<file path="src/rtl/sram_arb_pkg.sv">
// rtl/sram_arb_pkg.sv - shared types and helpers for the dual-port SRAM arbiter
//
// Purpose: requester index type sized for the largest supported requester
//          count, the per-port response tag, the port identifiers and a
//          wrapping increment helper used by the round-robin logic.
// Ports:   none (package)
package sram_arb_pkg;

  localparam int MAX_REQ = 8;
  localparam int IDX_W   = $clog2(MAX_REQ);

  typedef logic [IDX_W-1:0] req_idx_t;

  // One tag per macro port: a read is in flight and which requester owns it.
  typedef struct packed {
    logic     vld;
    req_idx_t idx;
  } port_tag_t;

  localparam int PORT_A = 0;
  localparam int PORT_B = 1;

  // (i + 1) mod n for indices already in 0..n-1.
  function automatic req_idx_t wrap_inc(input req_idx_t i, input int n);
    int t;
    t = int'(i) + 1;
    if (t >= n) t = 0;
    return req_idx_t'(t);
  endfunction

endpackage

</file>
<file path="src/rtl/sram_dp_arbiter_rr_pick.sv">
// rtl/sram_dp_arbiter_rr_pick.sv - round-robin find-first starting at a pointer
//
// Purpose: returns the first set bit of vld scanning ptr, ptr+1, ... mod N.
// Ports:
//   vld    in  N        candidate bits
//   ptr    in  idx      scan start position (0..N-1)
//   found  out 1        at least one candidate set
//   idx    out idx      index of the first candidate in scan order
module rr_pick
  import sram_arb_pkg::*;
#(
  parameter int N = 4
) (
  input  logic [N-1:0] vld,
  input  req_idx_t     ptr,
  output logic         found,
  output req_idx_t     idx
);

  // Rotating a doubled copy right by ptr puts scan position k at bit k.
  logic [2*N-1:0] rotated;
  assign rotated = {vld, vld} >> ptr;

  always_comb begin
    int sum;
    found = 1'b0;
    idx   = '0;
    sum   = 0;
    for (int k = 0; k < N; k++) begin
      if (!found && rotated[k]) begin
        found = 1'b1;
        sum   = int'(ptr) + k;
        if (sum >= N) sum = sum - N;
        idx   = req_idx_t'(sum);
      end
    end
  end

endmodule

</file>
<file path="src/rtl/sram_dp_arbiter.sv">
// rtl/sram_dp_arbiter.sv - round-robin arbiter sharing one dual-port SRAM macro
//
// Purpose: grants up to two requesters per cycle (first on rw0, second on rw1),
//          drops the second grant on a same-address conflict involving a write,
//          and routes 1-cycle-latency read data back to the issuing requester.
// Ports:
//   clk, rst                 clock, synchronous active-high reset
//   req_valid/ready/we       per-requester handshake and direction
//   req_addr/req_wdata       packed per-requester address and write data
//   rsp_valid/rsp_rdata      per-requester read response, one cycle after grant
//   rw0_*_in / rw1_*_in      macro controls (ce, we, addr, wd) per port
//   rw0_rd_out / rw1_rd_out  macro read data, valid the cycle after a read
module sram_dp_arbiter
  import sram_arb_pkg::*;
#(
  parameter int NUM_REQ    = 4,
  parameter int BITS       = 16,
  parameter int ADDR_WIDTH = 8
) (
  input  logic                          clk,
  input  logic                          rst,
  input  logic [NUM_REQ-1:0]            req_valid,
  output logic [NUM_REQ-1:0]            req_ready,
  input  logic [NUM_REQ-1:0]            req_we,
  input  logic [NUM_REQ*ADDR_WIDTH-1:0] req_addr,
  input  logic [NUM_REQ*BITS-1:0]       req_wdata,
  output logic [NUM_REQ-1:0]            rsp_valid,
  output logic [NUM_REQ*BITS-1:0]       rsp_rdata,
  output logic                          rw0_ce_in,
  output logic                          rw0_we_in,
  output logic [ADDR_WIDTH-1:0]         rw0_addr_in,
  output logic [BITS-1:0]               rw0_wd_in,
  input  logic [BITS-1:0]               rw0_rd_out,
  output logic                          rw1_ce_in,
  output logic                          rw1_we_in,
  output logic [ADDR_WIDTH-1:0]         rw1_addr_in,
  output logic [BITS-1:0]               rw1_wd_in,
  input  logic [BITS-1:0]               rw1_rd_out
);

  if (NUM_REQ < 2 || NUM_REQ > MAX_REQ) begin : g_bad_num_req
    $error("sram_dp_arbiter: NUM_REQ must be in 2..8");
  end

  req_idx_t            ptr;
  logic                found_a, found_b;
  req_idx_t            idx_a, idx_b;
  logic [NUM_REQ-1:0]  onehot_a;
  logic [NUM_REQ-1:0]  cand_b;
  logic                we_a, we_b, hazard;
  logic                grant_a, grant_b;
  logic [ADDR_WIDTH-1:0] addr_a, addr_b;
  logic [BITS-1:0]     wd_a, wd_b;
  port_tag_t           tag [2];

  rr_pick #(.N(NUM_REQ)) u_pick_a (
    .vld   (req_valid),
    .ptr   (ptr),
    .found (found_a),
    .idx   (idx_a)
  );

  // Second pick excludes A and resumes right after it, which matches
  // continuing the same scan because nothing between ptr and A was valid.
  assign onehot_a = {{(NUM_REQ-1){1'b0}}, 1'b1} << idx_a;
  assign cand_b   = req_valid & ~onehot_a;

  rr_pick #(.N(NUM_REQ)) u_pick_b (
    .vld   (cand_b),
    .ptr   (wrap_inc(idx_a, NUM_REQ)),
    .found (found_b),
    .idx   (idx_b)
  );

  assign we_a   = req_we[idx_a];
  assign we_b   = req_we[idx_b];
  assign addr_a = req_addr[idx_a*ADDR_WIDTH +: ADDR_WIDTH];
  assign addr_b = req_addr[idx_b*ADDR_WIDTH +: ADDR_WIDTH];
  assign wd_a   = req_wdata[idx_a*BITS +: BITS];
  assign wd_b   = req_wdata[idx_b*BITS +: BITS];

  // Two reads of one address are harmless; any write makes the pair unsafe.
  assign hazard  = (addr_a == addr_b) && (we_a || we_b);
  assign grant_a = found_a && !rst;
  assign grant_b = found_b && !hazard && !rst;

  always_comb begin
    req_ready = '0;
    for (int i = 0; i < NUM_REQ; i++) begin
      req_ready[i] = (grant_a && idx_a == req_idx_t'(i)) ||
                     (grant_b && idx_b == req_idx_t'(i));
    end
  end

  assign rw0_ce_in   = grant_a;
  assign rw0_we_in   = grant_a && we_a;
  assign rw0_addr_in = grant_a ? addr_a : '0;
  assign rw0_wd_in   = grant_a ? wd_a   : '0;
  assign rw1_ce_in   = grant_b;
  assign rw1_we_in   = grant_b && we_b;
  assign rw1_addr_in = grant_b ? addr_b : '0;
  assign rw1_wd_in   = grant_b ? wd_b   : '0;

  always_ff @(posedge clk) begin
    if (rst) begin
      ptr         <= '0;
      tag[PORT_A] <= '0;
      tag[PORT_B] <= '0;
    end else begin
      tag[PORT_A].vld <= grant_a && !we_a;
      tag[PORT_A].idx <= idx_a;
      tag[PORT_B].vld <= grant_b && !we_b;
      tag[PORT_B].idx <= idx_b;
      if (grant_b)      ptr <= wrap_inc(idx_b, NUM_REQ);
      else if (grant_a) ptr <= wrap_inc(idx_a, NUM_REQ);
    end
  end

  // Responses are suppressed while rst is high so a read caught by reset
  // never surfaces, even in the cycle the reset first appears.
  always_comb begin
    rsp_valid = '0;
    rsp_rdata = '0;
    for (int i = 0; i < NUM_REQ; i++) begin
      if (tag[PORT_A].vld && tag[PORT_A].idx == req_idx_t'(i)) begin
        rsp_valid[i]            = !rst;
        rsp_rdata[i*BITS +: BITS] = rw0_rd_out;
      end
      if (tag[PORT_B].vld && tag[PORT_B].idx == req_idx_t'(i)) begin
        rsp_valid[i]            = !rst;
        rsp_rdata[i*BITS +: BITS] = rw1_rd_out;
      end
    end
  end

endmodule

</file>
<file path="config.mk">
export PLATFORM = ihp-sg13g2
export DESIGN_NAME = sram_dp_arbiter
export DESIGN_NICKNAME = d
export VERILOG_FILES = /design/src/rtl/sram_arb_pkg.sv /design/src/rtl/sram_dp_arbiter_rr_pick.sv /design/src/rtl/sram_dp_arbiter.sv
export SDC_FILE = /design/constraint.sdc
export NUM_CORES = 1
export LEC_CHECK = 0
export ABC_AREA = 1
export BUFFER_PORTS_ARGS = -buffer_cell sg13g2_buf_2
export CAP_MARGIN = 40
export CORE_ASPECT_RATIO = 1.75
export CORE_MARGIN = 22
export CORE_UTILIZATION = 46
export CTS_CLUSTER_SIZE = 5
export DETAILED_ROUTE_END_ITERATION = 8
export MAX_ROUTING_LAYER = Metal4
export PLACE_DENSITY = 0.85
export SLEW_MARGIN = 0
export SYNTH_ARGS = -nofsm -noshare
export SYNTH_HDL_FRONTEND = slang
export SYNTH_SLANG_ARGS = --single-unit
export TNS_END_PERCENT = 100
</file>
<file path="constraint.sdc">
create_clock -name clk -period 2.6 [get_ports clk]
set_input_delay 0.13 -clock clk [delete_from_list [all_inputs] [get_ports clk]]
set_output_delay 0.13 -clock clk [all_outputs]
set_load 0.01 [all_outputs]
</file>
<file path="ihp-sg13g2_excerpts/config.mk">
# Some lines of ihp-sg13g2/config.mk
# A value set with ?= is a default, which the design's own settings replace.
export DONT_USE_CELLS += \
sg13g2_lgcp_1 \
sg13g2_sighold \
sg13g2_slgcp_1 \
sg13g2_dfrbp_2
export MIN_ROUTING_LAYER    ?= Metal2
export MAX_ROUTING_LAYER    ?= Metal5
</file>
<file path="ihp-sg13g2_excerpts/tech.lef">
# Some lines of ihp-sg13g2/lef/sg13g2_tech.lef
LAYER Metal2
  TYPE ROUTING ;
  DIRECTION VERTICAL ;
  PITCH 0.48 ;
  WIDTH 0.20 ;
END Metal2
LAYER Metal3
  TYPE ROUTING ;
  DIRECTION HORIZONTAL ;
  PITCH 0.42 ;
  WIDTH 0.20 ;
END Metal3
LAYER Metal4
  TYPE ROUTING ;
  DIRECTION VERTICAL ;
  PITCH 0.48 ;
  WIDTH 0.20 ;
END Metal4
LAYER Metal5
  TYPE ROUTING ;
  DIRECTION HORIZONTAL ;
  PITCH 0.42 ;
  WIDTH 0.20 ;
END Metal5
# Some lines of ihp-sg13g2/lef/sg13g2_stdcell.lef
SITE CoreSite
  CLASS CORE ;
  SIZE 0.48 BY 3.78 ;
END CoreSite
</file>
<file path="ihp-sg13g2_excerpts/setRC.tcl">
# Some lines of ihp-sg13g2/setRC.tcl
# kohm/um and pF/um, for estimates until the routed wires are extracted.
set_layer_rc -layer Metal2 -resistance 2.53519E-03 -capacitance 1.69121E-04
set_layer_rc -layer Metal3 -resistance 1.54329E-03 -capacitance 1.82832E-04
set_layer_rc -layer Metal4 -resistance 6.31424E-04 -capacitance 1.66454E-04
set_layer_rc -layer Metal5 -resistance 6.84051E-04 -capacitance 8.57431E-05
set_wire_rc -signal -resistance 2.07259E-03 -capacitance 1.73072E-04
set_wire_rc -clock -resistance 2.48603E-03 -capacitance 1.44812E-04
</file>
<file path="ihp-sg13g2_excerpts/cells.lib">
/* Parts of the Liberty data used for synthesis and timing (excerpt, values as in the source).
   Cells: for some kinds of gate, the type with the most instances after synthesis of the first run.
   Some cells of the worst setup path after layout of the first run are included. Some of that
   path's arcs have their delay table, with only the index points near the path's slews and loads.
   Everything else is left out. */
/* ihp-sg13g2/lib/sg13g2_stdcell_typ_1p20V_25C.lib */
library (sg13g2_stdcell_typ_1p20V_25C) {
  delay_model : table_lookup;
  capacitive_load_unit (1,pf);
  leakage_power_unit : "1pW";
  time_unit : "1ns";
  voltage_unit : "1V";
  nom_temperature : 25;
  nom_voltage : 1.2;
  operating_conditions (sg13g2_stdcell_typ_1p20V_25C) {
    process : 1;
    temperature : 25;
    voltage : 1.2;
  }
  lu_table_template (TIMING_DELAY_7x7ds1) {
    variable_1 : input_net_transition;
    variable_2 : total_output_net_capacitance;
  }
  cell (sg13g2_a21oi_1) {
    area : 9.072;
    cell_leakage_power : 114.477;
    pin (Y) {
      direction : "output";
      function : "!((A1*A2)+B1)";
    }
    pin (A1) {
      direction : "input";
      capacitance : 0.00301392;
    }
    pin (A2) {
      direction : "input";
      capacitance : 0.00304949;
    }
    pin (B1) {
      direction : "input";
      capacitance : 0.00287829;
    }
  }
  cell (sg13g2_buf_2) {
    area : 9.072;
    pin (X) {
      direction : "output";
      function : "A";
      timing () {
        related_pin : "A";
        timing_sense : positive_unate;
        timing_type : combinational;
        cell_rise (TIMING_DELAY_7x7ds1) {
          index_1 ("0.0186, 0.0966");
          index_2 ("0.001, 0.0468");
          values ( \
            "0.0560683, 0.126202", \
            "0.0935084, 0.164723" \
          );
        }
      }
    }
    pin (A) {
      direction : "input";
      capacitance : 0.00261926;
    }
  }
  cell (sg13g2_dfrbpq_2) {
    area : 50.8032;
    pin (Q) {
      direction : "output";
      function : "IQ";
      timing () {
        related_pin : "CLK";
        timing_sense : non_unate;
        timing_type : rising_edge;
        cell_fall (TIMING_DELAY_7x7ds1) {
          index_1 ("0.0186, 0.0966");
          index_2 ("0.0468, 0.078");
          values ( \
            "0.229169, 0.264228", \
            "0.266674, 0.301771" \
          );
        }
      }
    }
    pin (CLK) {
      direction : "input";
      capacitance : 0.00277906;
    }
    pin (D) {
      direction : "input";
      capacitance : 0.00142328;
    }
    pin (RESET_B) {
      direction : "input";
      capacitance : 0.00513072;
    }
    ff (IQ,IQN) {
      clear : "RESET_B'";
      clocked_on : "CLK";
      next_state : "D";
    }
  }
  cell (sg13g2_inv_1) {
    area : 5.4432;
    cell_leakage_power : 63.0032;
    pin (Y) {
      direction : "output";
      function : "!(A)";
    }
    pin (A) {
      direction : "input";
      capacitance : 0.00286745;
    }
  }
  cell (sg13g2_nand2_1) {
    area : 7.2576;
    cell_leakage_power : 81.2456;
    pin (Y) {
      direction : "output";
      function : "!(A*B)";
    }
    pin (A) {
      direction : "input";
      capacitance : 0.00288593;
    }
    pin (B) {
      direction : "input";
      capacitance : 0.00297812;
    }
  }
  cell (sg13g2_nand2_2) {
    area : 10.8864;
    pin (Y) {
      direction : "output";
      function : "!(A*B)";
      timing () {
        related_pin : "A";
        timing_sense : negative_unate;
        timing_type : combinational;
        cell_rise (TIMING_DELAY_7x7ds1) {
          index_1 ("0.0186, 0.0966");
          index_2 ("0.001, 0.0468, 0.078");
          values ( \
            "0.0204448, 0.0866931, 0.130066", \
            "0.0389719, 0.129352, 0.17423" \
          );
        }
        cell_fall (TIMING_DELAY_7x7ds1) {
          index_1 ("0.0186, 0.0966");
          index_2 ("0.001, 0.0468");
          values ( \
            "0.027759, 0.128487", \
            "0.0486642, 0.169885" \
          );
        }
      }
    }
    pin (A) {
      direction : "input";
      capacitance : 0.00559162;
    }
    pin (B) {
      direction : "input";
      capacitance : 0.00571313;
    }
  }
  cell (sg13g2_nand2b_1) {
    area : 9.072;
    pin (Y) {
      direction : "output";
      function : "!(!A_N*B)";
      timing () {
        related_pin : "B";
        timing_sense : negative_unate;
        timing_type : combinational;
        cell_rise (TIMING_DELAY_7x7ds1) {
          index_1 ("0.0186, 0.0966");
          index_2 ("0.001, 0.0234, 0.039");
          values ( \
            "0.0261567, 0.0904872, 0.133911", \
            "0.0523392, 0.133828, 0.178331" \
          );
        }
      }
    }
    pin (A_N) {
      direction : "input";
      capacitance : 0.00224218;
    }
    pin (B) {
      direction : "input";
      capacitance : 0.00302537;
    }
  }
  cell (sg13g2_nor2_1) {
    area : 7.2576;
    cell_leakage_power : 82.9235;
    pin (Y) {
      direction : "output";
      function : "!(A+B)";
    }
    pin (A) {
      direction : "input";
      capacitance : 0.00304068;
    }
    pin (B) {
      direction : "input";
      capacitance : 0.00291906;
    }
  }
  cell (sg13g2_nor2_2) {
    area : 10.8864;
    pin (Y) {
      direction : "output";
      function : "!(A+B)";
      timing () {
        related_pin : "A";
        timing_sense : negative_unate;
        timing_type : combinational;
        cell_fall (TIMING_DELAY_7x7ds1) {
          index_1 ("0.0966, 0.174, 0.3294");
          index_2 ("0.001, 0.0234, 0.039");
          values ( \
            "0.0488899, 0.091966, 0.11369", \
            "0.0630889, 0.119788, 0.147083", \
            "0.0821447, 0.160538, 0.196736" \
          );
        }
      }
    }
    pin (A) {
      direction : "input";
      capacitance : 0.00580332;
    }
    pin (B) {
      direction : "input";
      capacitance : 0.00560432;
    }
  }
  cell (sg13g2_o21ai_1) {
    area : 9.072;
    cell_leakage_power : 126.64;
    pin (Y) {
      direction : "output";
      function : "!((A1+A2)*B1)";
      timing () {
        related_pin : "A1";
        timing_sense : negative_unate;
        timing_type : combinational;
        cell_rise (TIMING_DELAY_7x7ds1) {
          index_1 ("0.0186, 0.0966");
          index_2 ("0.001, 0.0234, 0.039");
          values ( \
            "0.0668415, 0.223627, 0.330984", \
            "0.0953483, 0.256032, 0.363672" \
          );
        }
      }
    }
    pin (A1) {
      direction : "input";
      capacitance : 0.00337155;
    }
    pin (A2) {
      direction : "input";
      capacitance : 0.0033406;
    }
    pin (B1) {
      direction : "input";
      capacitance : 0.00320963;
    }
  }
}
</file>
Use of the excerpt's cells after synthesis of the first run

Cells by type:

| library cell     | number | area (um2) |
|---|---|---|
| a21oi_1          | 128    | 1161.2 |
| nand2_1          | 83     | 602.4 |
| o21ai_1          | 62     | 562.5 |
| inv_1            | 53     | 288.5 |
| nor2_1           | 48     | 348.4 |
| nand2_2          | 38     | 413.7 |
| nor2_2           | 14     | 152.4 |
| nand2b_1         | 2      | 18.1 |
| buf_2            | 1      | 9.1 |
| other types (21) | 203    | 2515.5 |
| total            | 632    | 6071.7 |

Slew, load and delay along the final worst setup path of the first run

Extracted parasitics: loads include the wires, and delays are computed at the effective capacitance, not at the whole load.

Kind: reg-to-output
Launch clock arrival: 0.1214 ns

Arcs:

| library cell   | arc    | edge in and out | wire delay to the input (ns) | input slew (ns) | fanout | output load (pF) | cell delay (ns) | arrival at the output (ns) |
|---|---|---|---|---|---|---|---|---|
| dfrbpq_2       | CLK->Q | rise->fall      | 0.0000                       | 0.0240          | 6      | 0.0470           | 0.2314          | 0.3528 |
| buf_1          | A->X   | fall->fall      | 0.0006                       | 0.0812          | 1      | 0.0076           | 0.0956          | 0.4490 |
| nand2_2        | A->Y   | fall->rise      | 0.0001                       | 0.0341          | 2      | 0.0104           | 0.0387          | 0.4878 |
| nand2_2        | B->Y   | rise->fall      | 0.0001                       | 0.0373          | 2      | 0.0098           | 0.0590          | 0.5468 |
| o21ai_1        | A1->Y  | fall->rise      | 0.0001                       | 0.0427          | 4      | 0.0198           | 0.2085          | 0.7554 |
| nor2_2         | A->Y   | rise->fall      | 0.0002                       | 0.2228          | 2      | 0.0071           | 0.0864          | 0.8419 |
| buf_1          | A->X   | fall->fall      | 0.0001                       | 0.0565          | 1      | 0.0055           | 0.0799          | 0.9218 |
| nand2b_1       | B->Y   | fall->rise      | 0.0001                       | 0.0276          | 1      | 0.0075           | 0.0484          | 0.9703 |
| nand2_2        | A->Y   | rise->fall      | 0.0001                       | 0.0446          | 5      | 0.0315           | 0.1059          | 1.0763 |
| nand2_2        | B->Y   | fall->rise      | 0.0007                       | 0.1073          | 2      | 0.0107           | 0.0691          | 1.1461 |
| nand2_2        | B->Y   | rise->fall      | 0.0001                       | 0.0498          | 3      | 0.0176           | 0.0809          | 1.2271 |
| nand2_1        | A->Y   | fall->rise      | 0.0002                       | 0.0672          | 1      | 0.0076           | 0.0587          | 1.2860 |
| [9 not listed] | -      | -               | -                            | -               | -      | -                | -               | - |
| o21ai_1        | B1->Y  | fall->rise      | 0.0000                       | 0.0616          | 1      | 0.0080           | 0.0671          | 2.1432 |
| nor2_2         | A->Y   | rise->fall      | 0.0001                       | 0.1146          | 2      | 0.0109           | 0.0725          | 2.2158 |
| nand2_2        | A->Y   | fall->rise      | 0.0001                       | 0.0448          | 1      | 0.0070           | 0.0363          | 2.2522 |
| nand2_2        | B->Y   | rise->fall      | 0.0001                       | 0.0317          | 1      | 0.0062           | 0.0492          | 2.3015 |
| nand2_2        | A->Y   | fall->rise      | 0.0000                       | 0.0362          | 1      | 0.0082           | 0.0359          | 2.3375 |
| nor2_2         | B->Y   | rise->fall      | 0.0001                       | 0.0327          | 1      | 0.0063           | 0.0307          | 2.3682 |
| nand2_2        | B->Y   | fall->rise      | 0.0000                       | 0.0269          | 2      | 0.0111           | 0.0421          | 2.4104 |
| nand2_2        | A->Y   | rise->fall      | 0.0002                       | 0.0361          | 1      | 0.0114           | 0.0563          | 2.4668 |
| buf_8          | A->X   | fall->fall      | 0.0002                       | 0.0594          | 7      | 0.0662           | 0.1046          | 2.5716 |
| buf_8          | A->X   | fall->fall      | 0.0026                       | 0.0405          | 4      | 0.0166           | 0.0790          | 2.6532 |
| o21ai_1        | A1->Y  | fall->rise      | 0.0002                       | 0.0224          | 1      | 0.0052           | 0.0980          | 2.7514 |
| buf_2          | A->X   | rise->rise      | 0.0000                       | 0.0864          | 1      | 0.0135           | 0.1080          | 2.8594 |

Data arrival time: 2.8595 ns
Data required time: 2.4700 ns
Setup slack: -0.3895 ns

==> results_dict.tcl, run 1 <==
set metrics [dict create \
    critPathArrivalTime_ps 2860 \
    gp_congestion 0.835 \
    postSynthAreaPerCell_sq_um 9.61 \
    grt_use_total_pct 19.2 \
    drv_cap 0 \
    required_ps 2470 \
    ant_nets 0 \
    status "finished with violations" \
    start_kind "flip-flop" \
    layout_common_cells "buf_2, buf_1, a21oi_1" \
    worstHoldStart "rst" \
    die_y_microns 196 \
    port_buffers 261 \
    fin_crit_sh_pct 115 \
    crit_type "reg2out" \
    ys_seq_area_share_pct 6.45 \
    numCtsBuffers 3 \
    holdPathEnd "ptr[0]" \
    ff2ff_path_depth 32 \
    wl_per_cell_microns 27.4 \
    ctsLongestPathBuffers 2 \
    crit_path_max_incr_delay_ps 230 \
    num_antenna_cells 0 \
    coreArea_sq_um 13100 \
    cp-end-kind "primary output" \
    drv_fanout 0 \
    synth_cells 632 \
    io_pins 262 \
    tightest_slew_ps 456 \
    syn_area_sq_um 6070 \
    clock_tree.root_cell "buf_8" \
    antenna_found_initial 0 \
    post-route-util_pct 73.9 \
    yosys_warnings 1 \
    fill_cells 694 \
    fin_skew_ps 1.26 \
    die_width_microns 131 \
    crit_slowest_cell "dfrbpq_2" \
    r2r-end "ptr[1]" \
    syn_to_final_growth_pct 58.9 \
    slew_violations 0 \
    clock.fmax_mhz 335 \
    layout.nets 1173 \
    dp.cells 984 \
    crit_start "ptr[0]" \
    relSlewSlack_pct 81.8 \
    place_hpwl_microns 23400 \
    worst_hold_path_type "in2reg" \
    fin_ws_ps -390 \
    start_util_pct 46.5 \
    clk_latency_ps 120 \
    r2r_setup_slack_ps -270 \
    period_needed_ps 2990 \
    cts_tree "done" \
    r2r_start "ptr[0]" \
    grt_pass1_vias 5528 \
    die-area_sq_um 25700 \
    ys_seq_elements 8 \
    h-tree-depth 1 \
    taps 0 \
    grt_max_degree 9 \
    grt_pass1_wl_microns 39900 \
    setup_viol 33 \
    instances_no_fill 1033 \
    hold_depth 2 \
    drt-total-wl_microns 28300 \
    cp_max_fo 7 \
    synth_cell_types 30 \
    whs_ps 208 \
    worst_path_most_repeated_cell "nand2_2" \
    synthFlopType "dfrbpq_1" \
    final_hold_viol_count 0 \
    rsz0062_at_grt "yes" \
    clkSinkCount 8 \
    drtIter0Drc 582 \
    rows 40 \
    grt_overflow 0 \
    dr.pass1.iters 5 \
    drc 0 \
    final_common_cell "buf_2" \
    violations "setup timing" \
    clk_pin_slew_worst_paths_ps 20 \
    layout-drive-gt1-share_pct 37.5 \
    dr_total_vias 6426 \
    viasPerCell 6.22 \
]
## critical path: cells and delay by family (launching register included)
kind | cells | cell delay, ps
flops | 1 | 230
simple gates | 22 | 1460
buf+inv | 7 | 700
compound gates | 3 | 380
## sequential cells by signal (all words and copies together), names as in the netlist
name  count
tag       6
ptr       2
## cell usage after synthesis, drive strengths merged (2+ instances only)
library cell  count  area [sq um]
nand3b            3          38.1
and2              4          36.3
buf              47           572
o21ai            62           562
dfrbpq            8           392
nand2b            2          18.1
nor2b            11           114
nand4             8          87.1
nor3              5          45.4
xnor2             3          43.5
inv              59           347
nand2           121          1020
nand3            28           254
a22oi            77           835
a21oi           128          1160
nor2             62           501
## metrics by stage
step	setup slack [ps]	cell area [sq um]	setup TNS, ps
floorplan	182	6130	0
global placement	-175	8940	-4650
detailed placement	-291	8940	-8050
CTS	-246	9360	-6950
global route	-586	9650	-17930
finish	-390	9650	-11400
## per-layer routing
| metal | wire length, microns | up-vias | GRT usage (%) | share of wire (%) |
|---|---|---|---|---|
| Metal5 | 0 | - | - | 0 |
| Metal3 | 11700 | 491 | 19.2 | 41 |
| Metal2 | 13600 | 2927 | 36.8 | 48 |
| Metal4 | 2910 | 0 | 1.43 | 10 |
| Metal1 | - | 3008 | - | - |
## how the worst max path moves through the flow
stage / to / depth (start not counted)
after floorplan: req_ready[0] / 33
after global placement: rw1_addr_in[6] / 29
after detailed placement: ptr[1] / 30
after CTS: req_ready[2] / 29
after global routing: req_ready[3] / 33
final: req_ready[3] / 32
## kinds of logic (layout without fill, tap and decap cells)
family	Yosys count	in the layout	synth area share [%]
and+or+nand+nor	245	245	35.0
buffers and inverters	107	501	15.4
AOI/OAI and AO/OA	267	267	42.1
other	1	8	0.120
DFF	8	8	6.45
xor gates and xnor gates	4	4	0.956
## layout make-up
type / count / area [sq um] / area share [%]
Inverter: 59 / 348 / 3.61
Clock buffer: 3 / 70.8 / 0.733
Sequential cell: 8 / 396 / 4.10
Timing Repair Buffer: 439 / 3910 / 40.5
Tie cell: 8 / 58.1 / 0.602
Multi-Input combinational cell: 516 / 4870 / 50.5
## repair_timing
item / 4_1_cts / 5_1_grt
resized for setup: 27 / 30
setup endpoints to repair: 33 / 33
setup buffers: 25 / 25
pin swaps: 17 / 41
hold buffers: 0 / 0
Power of run 1 is left out: the tool's default activity adds up to more than one toggle a clock period on the data nets, which glitch-free logic cannot reach.
==> run 2, diff against run 1 <==
--- a/config.mk
+++ b/config.mk
@@ -8,12 +8,13 @@
 export ABC_AREA = 1
 export BUFFER_PORTS_ARGS = -buffer_cell sg13g2_buf_2
 export CAP_MARGIN = 40
+export CELL_PAD_IN_SITES_DETAIL_PLACEMENT = 1
+export CELL_PAD_IN_SITES_GLOBAL_PLACEMENT = 1
 export CORE_ASPECT_RATIO = 1.75
 export CORE_MARGIN = 22
-export CORE_UTILIZATION = 46
+export CORE_UTILIZATION = 30
 export CTS_CLUSTER_SIZE = 5
 export DETAILED_ROUTE_END_ITERATION = 8
-export MAX_ROUTING_LAYER = Metal4
 export PLACE_DENSITY = 0.85
 export SLEW_MARGIN = 0
 export SYNTH_ARGS = -nofsm -noshare
==> results_dict.tcl, run 2 (same netlist as run 1, synthesis figures left out) <==
set metrics [dict create \
    worst_path_most_repeated_cell "nand2_2" \
    tightest_slew_ps 448 \
    r2r_setup_slack_ps -480 \
    status "finished with violations" \
    taps 0 \
    cts_tree "done" \
    wl_metal2_microns 17800 \
    largest-register "tag" \
    final-seq-area_sq_um 396 \
    die_y_microns 232 \
    rsz0062_at_grt "yes" \
    layout-drive-gt1-share_pct 38.2 \
    fin_crit_sh_pct 122 \
    holdPathEnd "ptr[0]" \
    layout_common_cells "buf_2, buf_1, a21oi_1" \
    drt-total-wl_microns 35200 \
    dr.pass1.iters 5 \
    drtIter0Drc 568 \
    dpl-instance-area_sq_um 9060 \
    clock_tree.root_cell "buf_8" \
    gp_congestion 0.637 \
    final_hold_viol_count 0 \
    antenna_found_initial 0 \
    num_antenna_cells 0 \
    slew_violations 0 \
    finalSetupTns_ps -17090 \
    worstHoldStart "rst" \
    r2r-end "ptr[0]" \
    clk_pin_slew_worst_paths_ps 20 \
    period_needed_ps 3160 \
    crit_type "reg2out" \
    start_kind "flip-flop" \
    numCtsBuffers 3 \
    clock.fmax_mhz 316 \
    multi_input_area_sq_um 4910 \
    r2r_start "ptr[0]" \
    fill_cells 1739 \
    routed-wl-metal4_microns 3140 \
    cp-end-kind "primary output" \
    rows 49 \
    die_width_microns 152 \
    required_ps 2470 \
    grt_overflow 0 \
    grt_pass1_wl_microns 47800 \
    largest_register_ffs 6 \
    coreArea_sq_um 19800 \
    grt_use_total_pct 12.2 \
    fin_skew_ps 0.416 \
    reg_top3 "tag x6, ptr x2" \
    stdcell_area_sq_um 9950 \
    cp_max_fo 8 \
    setup_viol 33 \
    wl_per_cell_microns 33.3 \
    crit_slowest_cell "dfrbpq_2" \
    critPathArrivalTime_ps 3030 \
    worst_hold_path_type "in2reg" \
    ant_nets 0 \
    crit_path_max_incr_delay_ps 250 \
    fin_ws_ps -561 \
    port_buffers 261 \
    syn_to_final_growth_pct 63.8 \
    dr_total_vias 6704 \
    clkSinkCount 8 \
    die-area_sq_um 35200 \
    h-tree-depth 1 \
    dp_slack_ps -457 \
    relSlewSlack_pct 82.1 \
    drv_cap 0 \
    io_pins 262 \
    drv_fanout 0 \
    hold_depth 2 \
    dr_wl_metal3_microns 14200 \
    clk_latency_ps 120 \
    grt_max_degree 9 \
    violations "setup timing" \
    drc 0 \
    start_util_pct 30.6 \
    grt_pass1_vias 6084 \
    layout.nets 1196 \
    cts_hold_buf 0 \
    viasPerCell 6.35 \
    final_common_cell "buf_2" \
    ff2ff_path_depth 32 \
    place_hpwl_microns 27300 \
    ctsLongestPathBuffers 2 \
]
[run 2: repair_timing]
item / 4_1_cts / 5_1_grt
endpoints found under the setup margin: 33 / 40
cloned: 0 / 0
gates resized for setup: 46 / 18
setup buffers: 39 / 25
pin swaps: 33 / 31
[run 2: critical path, delay by kind of cell, from the launching register on]
family | cells | cell delay, ps
buffers and inverters | 8 | 710
AND/OR/NAND/NOR | 21 | 1850
flip-flops | 1 | 250
AO/OA/AOI/OAI | 2 | 80
[run 2: worst max path at each step]
| stage | startpoint | to | slack, ps |
|---|---|---|---|
| 2_1_floorplan | ptr[0] | req_ready[0] | 180 |
| 6_report | ptr[0] | rw1_wd_in[3] | -560 |
| 3_5_place_dp | ptr[0] | ptr[0] | -460 |
| 4_1_cts | ptr[0] | req_ready[2] | -290 |
| 5_1_grt | ptr[0] | rw1_wd_in[3] | -800 |
| 3_3_place_gp | ptr[0] | ptr[0] | -340 |
[run 2: per-layer routing]
layer | GRT usage, % | up-vias | share of wire (%)
Metal1 | - | 3056 | -
Metal2 | 33.1 | 3248 | 51
Metal3 | 17.0 | 398 | 40
Metal4 | 0.754 | 2 | 8.9
Metal5 | 0 | - | 0.0085
[run 2: per-stage QoR]
| stage | instances | utilization, % | hold WS, ps |
|---|---|---|---|
| 2_1_floorplan | 639 | - | 347 |
| 3_3_place_gp | 990 | 45.7 | 307 |
| 3_5_place_dp | 990 | 45.7 | 316 |
| 4_1_cts | 1031 | 48.8 | 182 |
| 5_1_grt | 1056 | 50.2 | 226 |
| 6_report | 1056 | 50.2 | 225 |
[run 2: cell type report]
type	count	area share, %
Timing Repair Buffer	462	41.9
Sequential cell	8	3.98
Multi-Input combinational cell	516	49.4
Clock buffer	3	0.711
Inverter	59	3.48
Tie cell	8	0.584
Power of run 2 is left out for the same reason.
==> run 3, diff against run 2 <==
--- a/config.mk
+++ b/config.mk
@@ -16,6 +16,8 @@
 export CTS_CLUSTER_SIZE = 5
 export DETAILED_ROUTE_END_ITERATION = 8
 export PLACE_DENSITY = 0.85
+export RECOVER_POWER = 50
+export SKIP_CTS_REPAIR_TIMING = 1
 export SLEW_MARGIN = 0
 export SYNTH_ARGS = -nofsm -noshare
 export SYNTH_HDL_FRONTEND = slang
==> results_dict.tcl, run 3 (same netlist as run 1, synthesis figures left out) <==
set metrics [dict create \
    reg_top3 "tag x6, ptr x2" \
    grt_overflow 0 \
    grt_pass1_wl_microns 44200 \
    period_needed_ps 3140 \
    relSlewSlack_pct 82.4 \
    slew_violations 0 \
    drv_fanout 0 \
    layout-drive-gt1-share_pct 36.5 \
    cts_tree "done" \
    die_y_microns 232 \
    gp_congestion 0.637 \
    grt_pass1_vias 5750 \
    setup_viol 33 \
    taps 0 \
    cp-end-kind "primary output" \
    wl_per_cell_microns 31.8 \
    critPathArrivalTime_ps 3010 \
    final_hold_viol_count 0 \
    rows 49 \
    fin_crit_sh_pct 121 \
    clock_tree.root_cell "buf_8" \
    die-area_sq_um 35200 \
    start_util_pct 30.6 \
    cp_max_fo 8 \
    drv_cap 0 \
    clk_pin_slew_worst_paths_ps 30 \
    dr_total_vias 6219 \
    ant_nets 0 \
    coreArea_sq_um 19800 \
    required_ps 2470 \
    drt-total-wl_microns 32500 \
    crit_type "reg2out" \
    grt_use_total_pct 11.3 \
    status "finished with violations" \
    die_width_microns 152 \
    crit_path_max_incr_delay_ps 260 \
    clk_latency_ps 120 \
    final_common_cell "buf_2" \
    path_delay_family "simple AND/OR/NAND/NOR gates" \
    tightest_slew_ps 442 \
    port_buffers 261 \
    viasPerCell 6.08 \
    io_pins 262 \
    worst_hold_path_type "in2reg" \
    post-route-util_pct 48.6 \
    fin_ws_ps -545 \
    instances_no_fill 1023 \
    numCtsBuffers 3 \
    layout.nets 1163 \
    clkSinkCount 8 \
    syn_to_final_growth_pct 58.5 \
    grt_max_degree 9 \
    clock.fmax_mhz 318 \
    num_antenna_cells 0 \
    antenna_found_initial 0 \
    drc 0 \
    drtIter0Drc 482 \
    crit_buf_inv 8 \
    violations "setup timing" \
    dp.cells 990 \
    ctsLongestPathBuffers 2 \
    rsz0062_at_grt "yes" \
    h-tree-depth 1 \
    largest-register "tag" \
    fin_skew_ps 1.89 \
    place_hpwl_microns 27300 \
    dr.pass1.iters 5 \
    start_kind "flip-flop" \
    largest_register_ffs 6 \
    layout_common_cells "buf_2, buf_1, a21oi_1" \
    crit_slowest_cell "dfrbpq_2" \
    fill_cells 1745 \
]
## run 3: cell types whose count changed in the layout (fill, tap and decap cells not counted), sizes merged
| cell | delta |
|---|---|
| buf | -33 |
## run 3: layer usage
metal / vias up / share of wire (%) / routed length, microns / global-route usage, %
Metal1: 2994 / - / - / -
Metal2: 2974 / 52 / 17000 / 30.6
Metal3: 251 / 42 / 13500 / 16.1
Metal4: 0 / 6.1 / 1990 / 0.390
Metal5: - / 0 / 0 / 0
## run 3: cell type report
cell class	count	area [sq um]	share of cell area, %
multi-input combinational	516	4890	50.8
timing repair buffer	429	3870	40.2
sequential	8	396	4.11
inverter	59	347	3.60
clock buffer	3	70.8	0.735
tie	8	58.1	0.603
## run 3: through the flow
stage	setup TNS (ps)	hold WS (ps)	area (sq um)	worst slack, ps
global route	-23540	190	9630	-776
floorplan	0	347	6130	182
finish	-16220	185	9630	-545
global placement	-9340	307	9060	-335
detailed placement	-13080	316	9060	-457
CTS	-17640	182	9130	-594
## run 3: path summary, 6_finish.rpt
check                 end  slack [ps]  startpoint  cells after the start
min reg2reg        ptr[0]         480      ptr[0]                      3
max          rw1_wd_in[9]        -540      ptr[0]                     28
min                ptr[0]         180         rst                      2
max reg2reg        ptr[1]        -450      ptr[0]                     30
## run 3: worst reg2reg max path: cells and delay by family (launching register included)
family / cells / stage delay [ps]
simple gates: 20 / 1750
buf+inv: 7 / 640
flops: 1 / 260
compound gates: 2 / 180
xor+xnor: 1 / 130
Power of run 3 is left out for the same reason.
